This design was run with a modified .lib file in place of the original IHP SG13G2 PDK's. Gate delays, capacitances and power were changed (see the excerpt below), so these are not the results of the original IHP SG13G2. The PDK's .lef, .gds and wire RC files are unchanged.

[config.mk]
export PLATFORM = ihp-sg13g2
export DESIGN_NAME = iurt_wb_initiator_flat
export DESIGN_NICKNAME = d
export VERILOG_FILES = /design/src/rtl/iurt_wb_initiator_if.sv /design/src/rtl/iurt_wb_initiator.sv /design/src/flat_wrapper.sv
export SDC_FILE = /design/constraint.sdc
export NUM_CORES = 1
export LEC_CHECK = 0
export ABC_CLOCK_PERIOD_IN_PS = 2320
export BUFFER_PORTS_ARGS = -buffer_cell sg13g2_buf_2
export CORE_ASPECT_RATIO = 1.4
export CORE_MARGIN = 22
export CORE_UTILIZATION = 45
export DETAILED_ROUTE_END_ITERATION = 6
export LIB_FILES = /design/modified/sg13g2_stdcell_typ_1p20V_25C.lib
export PLACE_DENSITY = 0.79
export SKIP_LAST_GASP = 1
export SYNTH_ARGS = -nofsm -noshare
export SYNTH_HDL_FRONTEND = slang
export SYNTH_SLANG_ARGS = --single-unit
[constraint.sdc]
create_clock -name clk -period 2.32 [get_ports clk]
set_input_delay 0.348 -clock clk [delete_from_list [all_inputs] [get_ports clk]]
set_output_delay 0.348 -clock clk [all_outputs]
set_load 0.01 [all_outputs]
[src/rtl/iurt_wb_initiator_if.sv]
// rtl/iurt_wb_initiator_if.sv - Wishbone bus between the IURT host-side initiator and the controller slave port
interface iurt_wb_initiator_if;
  logic        cyc_o;
  logic        stb_o;
  logic        we_o;
  logic        adr_o;
  logic [31:0] dat_o;
  logic [31:0] dat_i;
  logic        ack_i;

  modport master (
    output cyc_o, stb_o, we_o, adr_o, dat_o,
    input  dat_i, ack_i
  );

  modport slave (
    input  cyc_o, stb_o, we_o, adr_o, dat_o,
    output dat_i, ack_i
  );
endinterface

[src/rtl/iurt_wb_initiator.sv]
// rtl/iurt_wb_initiator.sv - Wishbone initiator polling the IURT controller and streaming bytes both ways
// Optional ack timeout / sticky bus_err enabled by defining IURT_WB_TIMEOUT_EN.
module iurt_wb_initiator #(
  parameter int unsigned POLL_INTERVAL = 16,
  parameter int unsigned ACK_TIMEOUT   = 255
) (
  input  logic                       clk,
  input  logic                       rst,
  input  logic                       ce,
  iurt_wb_initiator_if.master        wb,
  input  logic                       tx_valid,
  output logic                       tx_ready,
  input  logic [7:0]                 tx_data,
  output logic                       rx_valid,
  input  logic                       rx_ready,
  output logic [7:0]                 rx_data,
  output logic                       bus_err
);

  localparam int unsigned PW = (POLL_INTERVAL > 1) ? $clog2(POLL_INTERVAL) : 1;
  localparam logic [PW-1:0] POLL_LAST = PW'(POLL_INTERVAL - 1);

  typedef enum logic [2:0] {
    S_IDLE,
    S_STAT,
    S_DECIDE,
    S_WR,
    S_RD
  } state_t;

  state_t        state_q;
  logic          cyc_q;
  logic          we_q;
  logic          adr_q;
  logic [7:0]    wdat_q;
  logic [1:0]    status_q;
  logic          tx_ready_q;
  logic          rx_valid_q;
  logic [7:0]    rx_data_q;
  logic [PW-1:0] poll_q;
  logic          unused_dat_i;

`ifdef IURT_WB_TIMEOUT_EN
  localparam int unsigned TW = ($clog2(ACK_TIMEOUT + 1) > 8) ? $clog2(ACK_TIMEOUT + 1) : 8;
  localparam logic [TW-1:0] TMO_LAST = TW'(ACK_TIMEOUT - 1);
  logic [TW-1:0] tmo_q;
  logic          bus_err_q;
  assign bus_err = bus_err_q;
`else
  localparam int unsigned unused_ack_timeout = ACK_TIMEOUT;
  assign bus_err = 1'b0;
`endif

  // Only the status flags and the DATA byte/valid bits carry meaning.
  assign unused_dat_i = &{1'b0, wb.dat_i[31:9]};

  assign wb.cyc_o = cyc_q;
  assign wb.stb_o = cyc_q;
  assign wb.we_o  = we_q;
  assign wb.adr_o = adr_q;
  assign wb.dat_o = {24'h0, wdat_q};
  assign tx_ready = tx_ready_q;
  assign rx_valid = rx_valid_q;
  assign rx_data  = rx_data_q;

  always_ff @(posedge clk) begin
    if (rst) begin
      state_q    <= S_IDLE;
      cyc_q      <= 1'b0;
      we_q       <= 1'b0;
      adr_q      <= 1'b0;
      wdat_q     <= 8'h00;
      status_q   <= 2'b00;
      tx_ready_q <= 1'b0;
      rx_valid_q <= 1'b0;
      rx_data_q  <= 8'h00;
      poll_q     <= '0;
`ifdef IURT_WB_TIMEOUT_EN
      tmo_q      <= '0;
      bus_err_q  <= 1'b0;
`endif
    end else if (ce) begin
      tx_ready_q <= 1'b0;
      if (rx_valid_q && rx_ready) begin
        rx_valid_q <= 1'b0;
      end
      case (state_q)
        S_IDLE: begin
          if (tx_valid || poll_q == POLL_LAST) begin
            poll_q  <= '0;
            state_q <= S_STAT;
            cyc_q   <= 1'b1;
            we_q    <= 1'b0;
            adr_q   <= 1'b1;
          end else begin
            poll_q <= poll_q + 1'b1;
          end
        end
        S_STAT: begin
          if (wb.ack_i) begin
            cyc_q    <= 1'b0;
            status_q <= wb.dat_i[1:0];
            state_q  <= S_DECIDE;
          end
        end
        S_DECIDE: begin
          // Draining rx wins over tx so the controller's receive side never backs up.
          if (status_q[1] && !rx_valid_q) begin
            state_q <= S_RD;
            cyc_q   <= 1'b1;
            we_q    <= 1'b0;
            adr_q   <= 1'b0;
          end else if (status_q[0] && tx_valid) begin
            state_q <= S_WR;
            cyc_q   <= 1'b1;
            we_q    <= 1'b1;
            adr_q   <= 1'b0;
            wdat_q  <= tx_data;
          end else begin
            state_q <= S_IDLE;
          end
        end
        S_WR: begin
          if (wb.ack_i) begin
            cyc_q      <= 1'b0;
            we_q       <= 1'b0;
            tx_ready_q <= 1'b1;
            state_q    <= S_IDLE;
          end
        end
        S_RD: begin
          if (wb.ack_i) begin
            cyc_q   <= 1'b0;
            state_q <= S_IDLE;
            if (wb.dat_i[8]) begin
              rx_data_q  <= wb.dat_i[7:0];
              rx_valid_q <= 1'b1;
            end
          end
        end
        default: begin
          state_q <= S_IDLE;
          cyc_q   <= 1'b0;
        end
      endcase
`ifdef IURT_WB_TIMEOUT_EN
      // Overrides the case above: an unanswered cycle is abandoned without host side effects.
      if (cyc_q && !wb.ack_i) begin
        if (tmo_q == TMO_LAST) begin
          tmo_q     <= '0;
          cyc_q     <= 1'b0;
          we_q      <= 1'b0;
          bus_err_q <= 1'b1;
          state_q   <= S_IDLE;
        end else begin
          tmo_q <= tmo_q + 1'b1;
        end
      end else begin
        tmo_q <= '0;
      end
`endif
    end
  end

endmodule

[src/flat_wrapper.sv]
// flat-port wrapper written by rule: the top's interface ports become plain ports
module iurt_wb_initiator_flat 
#(
  parameter int unsigned POLL_INTERVAL = 16,
  parameter int unsigned ACK_TIMEOUT   = 255
)
  (clk, rst, ce, tx_valid, tx_ready, tx_data, rx_valid, rx_ready, rx_data, bus_err, wb_cyc_o, wb_stb_o, wb_we_o, wb_adr_o, wb_dat_o, wb_dat_i, wb_ack_i);
  iurt_wb_initiator_if wb_i ();
  input  logic clk;
  input  logic rst;
  input  logic ce;
  input  logic tx_valid;
  output logic tx_ready;
  input  logic [7:0] tx_data;
  output logic rx_valid;
  input  logic rx_ready;
  output logic [7:0] rx_data;
  output logic bus_err;
  output wire logic [$bits(wb_i.cyc_o)-1:0] wb_cyc_o;
  output wire logic [$bits(wb_i.stb_o)-1:0] wb_stb_o;
  output wire logic [$bits(wb_i.we_o)-1:0] wb_we_o;
  output wire logic [$bits(wb_i.adr_o)-1:0] wb_adr_o;
  output wire logic [$bits(wb_i.dat_o)-1:0] wb_dat_o;
  input wire logic [$bits(wb_i.dat_i)-1:0] wb_dat_i;
  input wire logic [$bits(wb_i.ack_i)-1:0] wb_ack_i;
  assign wb_cyc_o = wb_i.cyc_o;
  assign wb_stb_o = wb_i.stb_o;
  assign wb_we_o = wb_i.we_o;
  assign wb_adr_o = wb_i.adr_o;
  assign wb_dat_o = wb_i.dat_o;
  assign wb_i.dat_i = wb_dat_i;
  assign wb_i.ack_i = wb_ack_i;
  iurt_wb_initiator #(.POLL_INTERVAL(POLL_INTERVAL), .ACK_TIMEOUT(ACK_TIMEOUT)) u_core (.clk(clk), .rst(rst), .ce(ce), .wb(wb_i), .tx_valid(tx_valid), .tx_ready(tx_ready), .tx_data(tx_data), .rx_valid(rx_valid), .rx_ready(rx_ready), .rx_data(rx_data), .bus_err(bus_err));
endmodule
[ihp-sg13g2_excerpts/config.mk]
# Some lines of ihp-sg13g2/config.mk
# A value set with ?= is a default, which the design's own settings replace.
export DONT_USE_CELLS += \
sg13g2_lgcp_1 \
sg13g2_sighold \
sg13g2_slgcp_1 \
sg13g2_dfrbp_2
export IO_PLACER_V ?= Metal2
export IO_PLACER_H ?= Metal3
export CORE_MARGIN ?= 17.5
export PLACE_DENSITY ?= 0.65
export MIN_ROUTING_LAYER    ?= Metal2
export MAX_ROUTING_LAYER    ?= Metal5
[ihp-sg13g2_excerpts/tech.lef]
# Some lines of ihp-sg13g2/lef/sg13g2_tech.lef
LAYER Metal1
  TYPE ROUTING ;
  DIRECTION HORIZONTAL ;
  PITCH 0.42 ;
  WIDTH 0.16 ;
END Metal1
LAYER Metal2
  TYPE ROUTING ;
  DIRECTION VERTICAL ;
  PITCH 0.48 ;
  WIDTH 0.20 ;
END Metal2
LAYER Metal3
  TYPE ROUTING ;
  DIRECTION HORIZONTAL ;
  PITCH 0.42 ;
  WIDTH 0.20 ;
END Metal3
LAYER Metal4
  TYPE ROUTING ;
  DIRECTION VERTICAL ;
  PITCH 0.48 ;
  WIDTH 0.20 ;
END Metal4
LAYER Metal5
  TYPE ROUTING ;
  DIRECTION HORIZONTAL ;
  PITCH 0.42 ;
  WIDTH 0.20 ;
END Metal5
# Some lines of ihp-sg13g2/lef/sg13g2_stdcell.lef
SITE CoreSite
  CLASS CORE ;
  SIZE 0.48 BY 3.78 ;
END CoreSite
[ihp-sg13g2_excerpts/setRC.tcl]
# Some lines of ihp-sg13g2/setRC.tcl
# Resistance in kohm and capacitance in pF, per um of wire. Final timing uses extracted values instead.
set_layer_rc -layer Metal2 -resistance 2.53519E-03 -capacitance 1.69121E-04
set_layer_rc -layer Metal3 -resistance 1.54329E-03 -capacitance 1.82832E-04
set_layer_rc -layer Metal4 -resistance 6.31424E-04 -capacitance 1.66454E-04
set_layer_rc -layer Metal5 -resistance 6.84051E-04 -capacitance 8.57431E-05
set_wire_rc -signal -resistance 2.07259E-03 -capacitance 1.73072E-04
set_wire_rc -clock -resistance 2.48603E-03 -capacitance 1.44812E-04
[ihp-sg13g2_excerpts/modified/cells.lib]
/* modified .lib (not the original values) */
/* An excerpt, not the whole library; the values are the modified ones that the flow read. Cells:
   for some kinds of gate, the type with the most total area after synthesis. Some cells of the
   worst setup path after layout are included. Delay tables are given for some arcs of that path,
   cut to the rows and columns near its slews and loads. The other tables are samples, cut to their
   first index points. Other cells, attributes and tables are omitted. */
/* /design/modified/sg13g2_stdcell_typ_1p20V_25C.lib (modified) */
library (sg13g2_stdcell_typ_1p20V_25C) {
  delay_model : table_lookup;
  capacitive_load_unit (1,pf);
  leakage_power_unit : "1pW";
  time_unit : "1ns";
  voltage_unit : "1V";
  input_threshold_pct_fall : 50;
  input_threshold_pct_rise : 50;
  nom_voltage : 1.2;
  output_threshold_pct_fall : 50;
  output_threshold_pct_rise : 50;
  slew_lower_threshold_pct_fall : 20;
  slew_lower_threshold_pct_rise : 20;
  slew_upper_threshold_pct_fall : 80;
  slew_upper_threshold_pct_rise : 80;
  power_lut_template (POWER_7x7ds1) {
    variable_1 : input_transition_time;
    variable_2 : total_output_net_capacitance;
  }
  lu_table_template (TIMING_DELAY_7x7ds1) {
    variable_1 : input_net_transition;
    variable_2 : total_output_net_capacitance;
  }
  power_lut_template (passive_POWER_7x1ds1) {
    variable_1 : input_transition_time;
  }
  cell (sg13g2_a21oi_1) {
    area : 9.072;
    cell_leakage_power : 66.3967;
    pin (Y) {
      direction : "output";
      function : "!((A1*A2)+B1)";
      timing () {
        related_pin : "A2";
        timing_sense : negative_unate;
        timing_type : combinational;
        cell_fall (TIMING_DELAY_7x7ds1) {
          index_1 ("0.0186, 0.0966, 0.174");
          index_2 ("0.001, 0.0234");
          values ( \
            "0.038042, 0.120271", \
            "0.0630969, 0.152757", \
            "0.0795666, 0.180893" \
          );
        }
      }
      internal_power () {
        related_pin : "B1";
        rise_power (POWER_7x7ds1) {
          index_1 ("0.0186, 0.0966");
          index_2 ("0.001, 0.0234, 0.039");
          values ( \
            "0.00306464, 0.00367611, 0.0036197", \
            "0.00298341, 0.00333601, 0.00340165" \
          );
        }
      }
    }
    pin (A1) {
      direction : "input";
      capacitance : 0.00337559;
    }
    pin (A2) {
      direction : "input";
      capacitance : 0.00341543;
    }
    pin (B1) {
      direction : "input";
      capacitance : 0.00322368;
    }
  }
  cell (sg13g2_and2_1) {
    area : 9.072;
    pin (X) {
      direction : "output";
      function : "(A*B)";
      timing () {
        related_pin : "B";
        timing_sense : positive_unate;
        timing_type : combinational;
        cell_rise (TIMING_DELAY_7x7ds1) {
          index_1 ("0.0186, 0.0966");
          index_2 ("0.001, 0.0234");
          values ( \
            "0.0949583, 0.187207", \
            "0.136388, 0.229695" \
          );
        }
      }
    }
    pin (A) {
      direction : "input";
      capacitance : 0.00282224;
    }
    pin (B) {
      direction : "input";
      capacitance : 0.00281509;
    }
  }
  cell (sg13g2_and4_1) {
    area : 14.5152;
    cell_leakage_power : 72.9163;
    pin (X) {
      direction : "output";
      function : "(A*B*C*D)";
    }
    pin (A) {
      direction : "input";
      capacitance : 0.00263044;
    }
    pin (B) {
      direction : "input";
      capacitance : 0.00277033;
    }
    pin (C) {
      direction : "input";
      capacitance : 0.00276522;
    }
    pin (D) {
      direction : "input";
      capacitance : 0.00277406;
    }
  }
  cell (sg13g2_buf_1) {
    area : 7.2576;
    cell_leakage_power : 77.2219;
    pin (X) {
      direction : "output";
      function : "A";
      timing () {
        related_pin : "A";
        timing_sense : positive_unate;
        timing_type : combinational;
        cell_fall (TIMING_DELAY_7x7ds1) {
          index_1 ("0.3294, 0.6408");
          index_2 ("0.001, 0.0234");
          values ( \
            "0.122107, 0.179022", \
            "0.155176, 0.21829" \
          );
        }
      }
      internal_power () {
        related_pin : "A";
        rise_power (POWER_7x7ds1) {
          index_1 ("0.0186, 0.0966");
          index_2 ("0.001, 0.0234");
          values ( \
            "0.00611443, 0.00655313", \
            "0.00582406, 0.00618365" \
          );
        }
      }
    }
    pin (A) {
      direction : "input";
      capacitance : 0.00255763;
    }
  }
  cell (sg13g2_buf_2) {
    area : 9.072;
    pin (X) {
      direction : "output";
      function : "A";
      timing () {
        related_pin : "A";
        timing_sense : positive_unate;
        timing_type : combinational;
        cell_rise (TIMING_DELAY_7x7ds1) {
          index_1 ("0.0186, 0.0966");
          index_2 ("0.001, 0.0468");
          values ( \
            "0.0515828, 0.116106", \
            "0.0860277, 0.151545" \
          );
        }
      }
    }
    pin (A) {
      direction : "input";
      capacitance : 0.00295976;
    }
  }
  cell (sg13g2_dfrbpq_1) {
    area : 48.9888;
    cell_leakage_power : 255.258;
    pin (Q) {
      direction : "output";
      function : "IQ";
      timing () {
        related_pin : "CLK";
        timing_sense : non_unate;
        timing_type : rising_edge;
        cell_rise (TIMING_DELAY_7x7ds1) {
          index_1 ("0.0186, 0.0966");
          index_2 ("0.001, 0.0234");
          values ( \
            "0.12505, 0.177245", \
            "0.155106, 0.207762" \
          );
        }
      }
    }
    pin (CLK) {
      direction : "input";
      capacitance : 0.00332362;
      internal_power () {
        rise_power (passive_POWER_7x1ds1) {
          index_1 ("0.0186, 0.0966");
          values ( \
            "0.013919, 0.0134322" \
          );
        }
      }
    }
    pin (D) {
      direction : "input";
      capacitance : 0.00170354;
    }
    pin (RESET_B) {
      direction : "input";
      capacitance : 0.00610399;
    }
    ff (IQ,IQN) {
      clear : "RESET_B'";
      clocked_on : "CLK";
      next_state : "D";
    }
  }
  cell (sg13g2_inv_1) {
    area : 5.4432;
    cell_leakage_power : 28.3514;
    pin (Y) {
      direction : "output";
      function : "!(A)";
      timing () {
        related_pin : "A";
        timing_sense : negative_unate;
        timing_type : combinational;
        cell_rise (TIMING_DELAY_7x7ds1) {
          index_1 ("0.0186, 0.0966, 0.174");
          index_2 ("0.001, 0.0234, 0.039");
          values ( \
            "0.0205647, 0.0848969, 0.128137", \
            "0.0398334, 0.127379, 0.172342", \
            "0.0494593, 0.16103, 0.211237" \
          );
        }
      }
    }
    pin (A) {
      direction : "input";
      capacitance : 0.0029248;
    }
  }
  cell (sg13g2_mux2_1) {
    area : 18.144;
    cell_leakage_power : 91.1454;
    pin (X) {
      direction : "output";
      function : "(!S*A0)+(S*A1)";
      timing () {
        related_pin : "A0";
        timing_sense : positive_unate;
        timing_type : combinational;
        cell_rise (TIMING_DELAY_7x7ds1) {
          index_1 ("0.0186, 0.0966");
          index_2 ("0.001, 0.0234, 0.039");
          values ( \
            "0.0964255, 0.182619, 0.236797", \
            "0.13977, 0.226369, 0.280665" \
          );
        }
      }
    }
    pin (A0) {
      direction : "input";
      capacitance : 0.00308641;
    }
    pin (A1) {
      direction : "input";
      capacitance : 0.00320192;
    }
    pin (S) {
      direction : "input";
      capacitance : 0.00560584;
    }
  }
  cell (sg13g2_nand2_1) {
    area : 7.2576;
    cell_leakage_power : 49.5598;
    pin (Y) {
      direction : "output";
      function : "!(A*B)";
    }
    pin (A) {
      direction : "input";
      capacitance : 0.00271277;
    }
    pin (B) {
      direction : "input";
      capacitance : 0.00279943;
    }
  }
  cell (sg13g2_nand4_1) {
    area : 10.8864;
    pin (Y) {
      direction : "output";
      function : "!(A*B*C*D)";
      timing () {
        related_pin : "B";
        timing_sense : negative_unate;
        timing_type : combinational;
        cell_fall (TIMING_DELAY_7x7ds1) {
          index_1 ("0.0966, 0.174");
          index_2 ("0.0234, 0.039");
          values ( \
            "0.413401, 0.594114", \
            "0.458045, 0.640087" \
          );
        }
      }
    }
    pin (A) {
      direction : "input";
      capacitance : 0.00269877;
    }
    pin (B) {
      direction : "input";
      capacitance : 0.00282972;
    }
    pin (C) {
      direction : "input";
      capacitance : 0.00284733;
    }
    pin (D) {
      direction : "input";
      capacitance : 0.00281938;
    }
  }
  cell (sg13g2_nor2b_1) {
    area : 9.072;
    cell_leakage_power : 58.6161;
    pin (Y) {
      direction : "output";
      function : "!(A+!B_N)";
      timing () {
        related_pin : "A";
        timing_sense : negative_unate;
        timing_type : combinational;
        cell_rise (TIMING_DELAY_7x7ds1) {
          index_1 ("0.0186, 0.0966");
          index_2 ("0.001, 0.0234, 0.039");
          values ( \
            "0.0356752, 0.169769, 0.260839", \
            "0.0588366, 0.205394, 0.296579" \
          );
        }
      }
    }
    pin (A) {
      direction : "input";
      capacitance : 0.00347894;
    }
    pin (B_N) {
      direction : "input";
      capacitance : 0.00269646;
    }
  }
  cell (sg13g2_o21ai_1) {
    area : 9.072;
    cell_leakage_power : 75.984;
    pin (Y) {
      direction : "output";
      function : "!((A1+A2)*B1)";
      timing () {
        related_pin : "A2";
        timing_sense : negative_unate;
        timing_type : combinational;
        cell_rise (TIMING_DELAY_7x7ds1) {
          index_1 ("0.0186, 0.0966");
          index_2 ("0.001, 0.0234");
          values ( \
            "0.0619928, 0.229346", \
            "0.0931712, 0.267112" \
          );
        }
      }
    }
    pin (A1) {
      direction : "input";
      capacitance : 0.00306811;
    }
    pin (A2) {
      direction : "input";
      capacitance : 0.00303995;
    }
    pin (B1) {
      direction : "input";
      capacitance : 0.00292076;
    }
  }
  cell (sg13g2_or2_1) {
    area : 9.072;
    cell_leakage_power : 48.2559;
    pin (X) {
      direction : "output";
      function : "(A+B)";
      timing () {
        related_pin : "A";
        timing_sense : positive_unate;
        timing_type : combinational;
        cell_rise (TIMING_DELAY_7x7ds1) {
          index_1 ("0.0186, 0.0966");
          index_2 ("0.001, 0.0234, 0.039");
          values ( \
            "0.0682037, 0.148033, 0.200587", \
            "0.113172, 0.193634, 0.246252" \
          );
        }
      }
    }
    pin (A) {
      direction : "input";
      capacitance : 0.00266625;
    }
    pin (B) {
      direction : "input";
      capacitance : 0.00248089;
    }
  }
  cell (sg13g2_tiehi) {
    area : 7.2576;
    cell_leakage_power : 26.7104;
    pin (L_HI) {
      direction : "output";
      function : "1";
    }
  }
}
(results with the modified .lib)
# After elaboration in Yosys (flattened, before gate mapping)
# Index checks and enable logic that the tools add are counted.
# Widths: inputs -> output; s select.
[word_totals]
elab_cells = 65
output_inout_bits = 47
register_bits = 30
inputBits = 46
[classes]
n_reduce_logical = 18
bitwise_logic = 1
addsub = 1
n_eq_ne = 11
n_mux = 24
[op_table]
columns = ["operator", "n"]
rows = [
  ["$reduce_and 4->1", 5],
  ["$mux 1", 14],
  ["$mux 3", 4],
  ["$pmux 3 s4", 1],
  ["$eq 3x2->1 const B", 2],
  ["$ne 2x1->1 const B", 3],
  ["$pmux 1 s3", 2],
  ["$reduce_and 5->1", 1],
  ["$add 4x1->4 const B", 1],
  ["$eq 4x4->1 const B", 1],
  ["$mux 4", 1],
  ["$ne 2x2->1 const B", 2],
  ["$eq 3x1->1 const B", 1],
  ["$eq 3x3->1 const B", 1],
  ["$logic_and 1x1->1", 3],
  ["$logic_not 3->1", 1],
  ["$ne 3x1->1 const B", 1],
  ["$reduce_and 3->1", 1],
  ["$reduce_bool 3->1", 1],
  ["$reduce_or 3->1", 1],
  ["$mux 2", 1],
  ["$pmux 1 s2", 1],
  ["$reduce_and 2->1", 1],
  ["$reduce_bool 2->1", 1],
  ["other kinds (4)", 4],
]

# Depth between registers and ports, before layout
[depth]
word_depth = 5
ltp_mapped = 6
depth_no_buf = 4

# Least setup slack after synthesis
# OpenSTA, ideal clock, no wires.
[synth_path]
path_kind = "in2reg"
from = "input ce"
to = "register u_core.state_q[1]"
cell_stages = 5
path_buffers = 1
setup_time_ns = 0.101
path_slack_ns = 1.174
arrival_ns = 1.045
required_ns = 2.219
path_cell_list = "buf_1 -> inv_1 -> a221oi_1 -> and4_1 -> nor3_1"
[synth_via]
elab_chain_cells = 1
[synth_rtl]
columns = ["element", "line_no", "source"]
rows = [
  ["start: declaration", "flat_wrapper.sv:11", "input logic ce;"],
  ["$reduce_and 4->1 (no source line)", "--", ""],
  ["end signal: assignment", "iurt_wb_initiator.sv:68", "state_q <= S_IDLE;"],
  ["end signal: assignment", "iurt_wb_initiator.sv:91", "state_q <= S_STAT;"],
  ["end signal: assignment", "iurt_wb_initiator.sv:103", "state_q <= S_DECIDE;"],
  ["end: declaration", "iurt_wb_initiator.sv:31", "state_t state_q;"],
]
# No other way between the ends.
# A chain may end at the register's enable or synchronous reset.

# Worst setup path in the final report
[layout_path]
from = "input tx_valid"
to = "register u_core.wdat_q[6]"
[layout_via]
elab_chain_cells = 2
[layout_rtl]
columns = ["element", "line_no", "source"]
rows = [
  ["start: declaration", "flat_wrapper.sv:12", "input logic tx_valid;"],
  ["$logic_and 1x1->1", "iurt_wb_initiator.sv:113", "end else if (status_q[0] && tx_valid) begin"],
  ["$reduce_and 4->1 (no source line)", "--", ""],
  ["end signal: assignment", "iurt_wb_initiator.sv:118", "wdat_q <= tx_data;"],
  ["end: declaration", "iurt_wb_initiator.sv:35", "logic [7:0] wdat_q;"],
]
# No other way between the ends.

# The excerpt's cells in the synthesized netlist
[synth_cells_by_type]
columns = ["cell_type", "n", "area_um2"]
rows = [
  ["dfrbpq_1", 30, 1469.7],
  ["a21oi_1", 28, 254.0],
  ["buf_1", 35, 254.0],
  ["nand2_1", 23, 166.9],
  ["o21ai_1", 11, 99.8],
  ["nand4_1", 7, 76.2],
  ["nor2b_1", 6, 54.4],
  ["and4_1", 3, 43.5],
  ["inv_1", 7, 38.1],
  ["mux2_1", 2, 36.3],
  ["and2_1", 2, 18.1],
  ["or2_1", 2, 18.1],
  ["buf_2", 1, 9.1],
  ["tiehi", 1, 7.3],
  ["types not in the excerpt (13)", 40, 406.4],
  ["all cells", 198, 2952.0],
]

# Worst setup path after layout, arc by arc
# With extracted wires. A load is pins plus wire; the timer also models wire resistance, so a delay can differ from the table's value at that load.
[layout_path_start]
path_kind = "in2reg"
port_arrival_ns = 0.3480
[layout_path_arcs]
columns = ["cell_type", "pins", "edges", "input_wire_delay_ns", "input_slew_ns", "output_load_pF", "cell_delay_ns"]
rows = [
  ["buf_2", "A -> X", "rise -> rise", 0.0000, 0.0001, 0.0320, 0.0866],
  ["and2_1", "B -> X", "rise -> rise", 0.0007, 0.0679, 0.0196, 0.1981],
  ["nand4_1", "B -> Y", "rise -> fall", 0.0003, 0.1204, 0.0293, 0.4946],
  ["buf_1", "A -> X", "fall -> fall", 0.0009, 0.5044, 0.0210, 0.1944],
  ["o21ai_1", "A2 -> Y", "fall -> rise", 0.0002, 0.0761, 0.0056, 0.1204],
  ["a21oi_1", "A2 -> Y", "rise -> fall", 0.0000, 0.1016, 0.0024, 0.0697],
]
[layout_capture]
arrival_ns = 1.5140
required_ns = 2.4301
path_slack_ns = 0.9161

(results with the modified .lib)
==> metrics.txt <==
max-cap viol count 0; FP Rows 25; H-Tree Level Count 3; cts hold-fix bufs 0; CTS Buffer Depth 2; setup bufs post-CTS 0; relative slew slack 0.799; clock root cell buf_4; Synth Register Bits 30; core area 6440 sq um; pin count of the biggest net entering global routing 9; actual slew at the worst max-slew pin between 500 and 600 ps; Critical Path Source Type primary input; Crit path required time ~2400 ps; Die W about 110 microns; Arrival @ worst endpoint about 1500 ps; share of layout cells above drive strength 1 0.202; clock-pin transition on the worst setup and hold timing paths 40 ps; Syn. warnings 1; sum of negative setup slack 0 ps; first drt pass iteration count 4; n_taps 0; Slowest cell on crit path nand4_1; setup ws final 916 ps; top cells by area, synth dfrbpq_1 50%, buf_1 8.6%, a21oi_1 8.6%, nand2_1 5.7%, o21ai_1 3.4%; Reg area between 1000 and 1500 sq um; Post-Synthesis Cells 198; Tightest Hold Check Type flip-flop to flip-flop; Post-Syn Area a little under 3000 sq um; gpl congestion roughly 0.55; TritonCTS Sinks 30; Tcrit/Tclk final 0.605; first-pass GRT wire length ~10000 microns; Crit Path Max Fanout 6; DR vias around 1500; crit path kind primary input to flip-flop; CTS Buf Count 9; Yosys top cell by area dfrbpq_1; VDD IR max 0.00341 V; footprint of the multi-input gates roughly 1200 sq um; Final Util 0.576; fmax 712 MHz; Final Critical Period about 1400 ps; critical path capture point type flip-flop; fin cells 282; worst reg-to-reg setup slack approximately 980 ps; hpwl dp between 5000 and 6000 microns; WL final around 6400 microns; DP Worst Slack roughly 710 ps; n_diodes 0; Post-DRT Antenna Nets 0; clock skew between 2 and 2.5 ps; worst skew pair latency about 200 ps; Fill cells 372; pins over their fanout limit 0; buffers added on ports 44; Starting DRT DRC Count 84; final global-route overflow total 0; top-area cell type share of the netlist area 0.498; nets@finish about 330; CTS tree done; CP max stage delay 490 ps; die height roughly 140 microns; area of the die around 16000 sq um; Distinct cells, synth 27; RSZ-0062 raised after global routing no; Area Growth Syn to Fin 25.6%; routed len/inst between 20 and 25 microns; syn avg cell area 14.9 sq um; # IOs a little over 90; Resized cells post-CTS 0; Cell Chain, Critical Path buf_2, and2_1, nand4_1, buf_1, o21ai_1, a21oi_1; Setup-failing EPs final 0; Final Hold Fails 0; PD cells 356 nW/um^2; Leak 89.4 nW; register area share after synthesis 0.498; Initial Util 0.458; fin. max-slew vios 0; vias in the first global route ~1500; initial antenna violation count 0; status complete, no violations; cell count after placement 271; drt via density between 5 and 6; GRT Overall Usage 0.0599; DR DRC count 0; Tot Pwr ~1.3 mW
[final timing paths]
| path | cells after the start | end | from |
|---|---|---|---|
| min | 2 | u_core.wb.we_o | u_core.wb.we_o |
| min reg2reg | 2 | u_core.wb.we_o | u_core.wb.we_o |
| max reg2reg | 4 | u_core.state_q[1] | u_core.poll_q[0] |
| max | 6 | u_core.wdat_q[6] | tx_valid |
[report_power, final]
part           total [mW]  switching [mW]  internal [mW]
clock               0.305           0.136          0.169
combinational       0.114          0.0631         0.0504
sequential          0.903         0.00563          0.898
total                1.32           0.204           1.12
[cell usage in the layout (no fill, tap or decap), types with 2 or more instances in the layout]
master / count
buf_2: 46
dfrbpq_1: 30
tiehi: 30
a21oi_1: 28
tielo: 25
nand2_1: 23
buf_1: 12
o21ai_1: 11
nand3_1: 10
buf_4: 9
inv_1: 7
nand4_1: 7
nand2b_1: 6
nor2b_1: 6
nor2_1: 4
nor3_1: 4
and4_1: 3
a221oi_1: 3
nor4_1: 3
and2_1: 2
and3_1: 2
a21o_1: 2
nand3b_1: 2
or2_1: 2
mux2_1: 2
[flip-flops by register name, summed over array words and instances (netlist names)]
register / cells
u_core.wb.adr_o: 1
u_core.wb.we_o: 1
u_core.wb.cyc_o: 1
u_core.state_q: 3
u_core.poll_q: 4
u_core.rx_data: 8
u_core.rx_valid: 1
u_core.status_q: 2
u_core.wdat_q: 8
u_core.tx_ready: 1
[worst max-delay path, delay by kind of cell]
kind / cells / cell delay [ps]
simple gates: 2 / 690
buf+inv: 2 / 280
compound gates: 2 / 190
[metal layers]
metal | track usage | wire [microns] | vias to the layer above | share of wire
Metal1 | - | - | 792 | -
Metal5 | 0 | 16 | - | 0.0025
Metal3 | 0.0827 | 2630 | 25 | 0.41
Metal2 | 0.167 | 3660 | 655 | 0.57
Metal4 | 0 | 113 | 4 | 0.018
[synth_stat cells (all sizes together)]
cell type and instances:
mux2 2, o21ai 11, tiehi 1, nand4 7
and4 3, nor3 4, nand2 24, nand2b 6
a21o 2, dfrbpq 30, buf 36, inv 7
nand3 10, and2 2, nor2b 6, and3 2
a221oi 3, or4 1, nor2 5, a21oi 28
nand3b 2, tielo 1, or2 2, nor4 3
[cell families (layout without fill, tap and decap cells)]
family,Yosys count,after routing,synth area share
buf+inv,43,74,0.102
flops,30,30,0.498
other cells,2,55,0.00492
simple gates,77,77,0.240
mux,2,2,0.0123
compound gates,44,44,0.143
[per-stage QoR]
stage	instance area [sq um]	hold WS (ps)
final	3710	238
after global routing	3710	254
after CTS	3710	242
after detailed placement	3560	234
after global placement	3560	229
after floorplan	3340	235
[layout make-up]
cell class	count	area share
clock buffers	11	0.0401
inverters	7	0.0103
multi-input cells	123	0.315
flip-flops and latches	30	0.396
tie cells	55	0.108
repair buffers	56	0.131
Power figures use the tool's default switching activity.
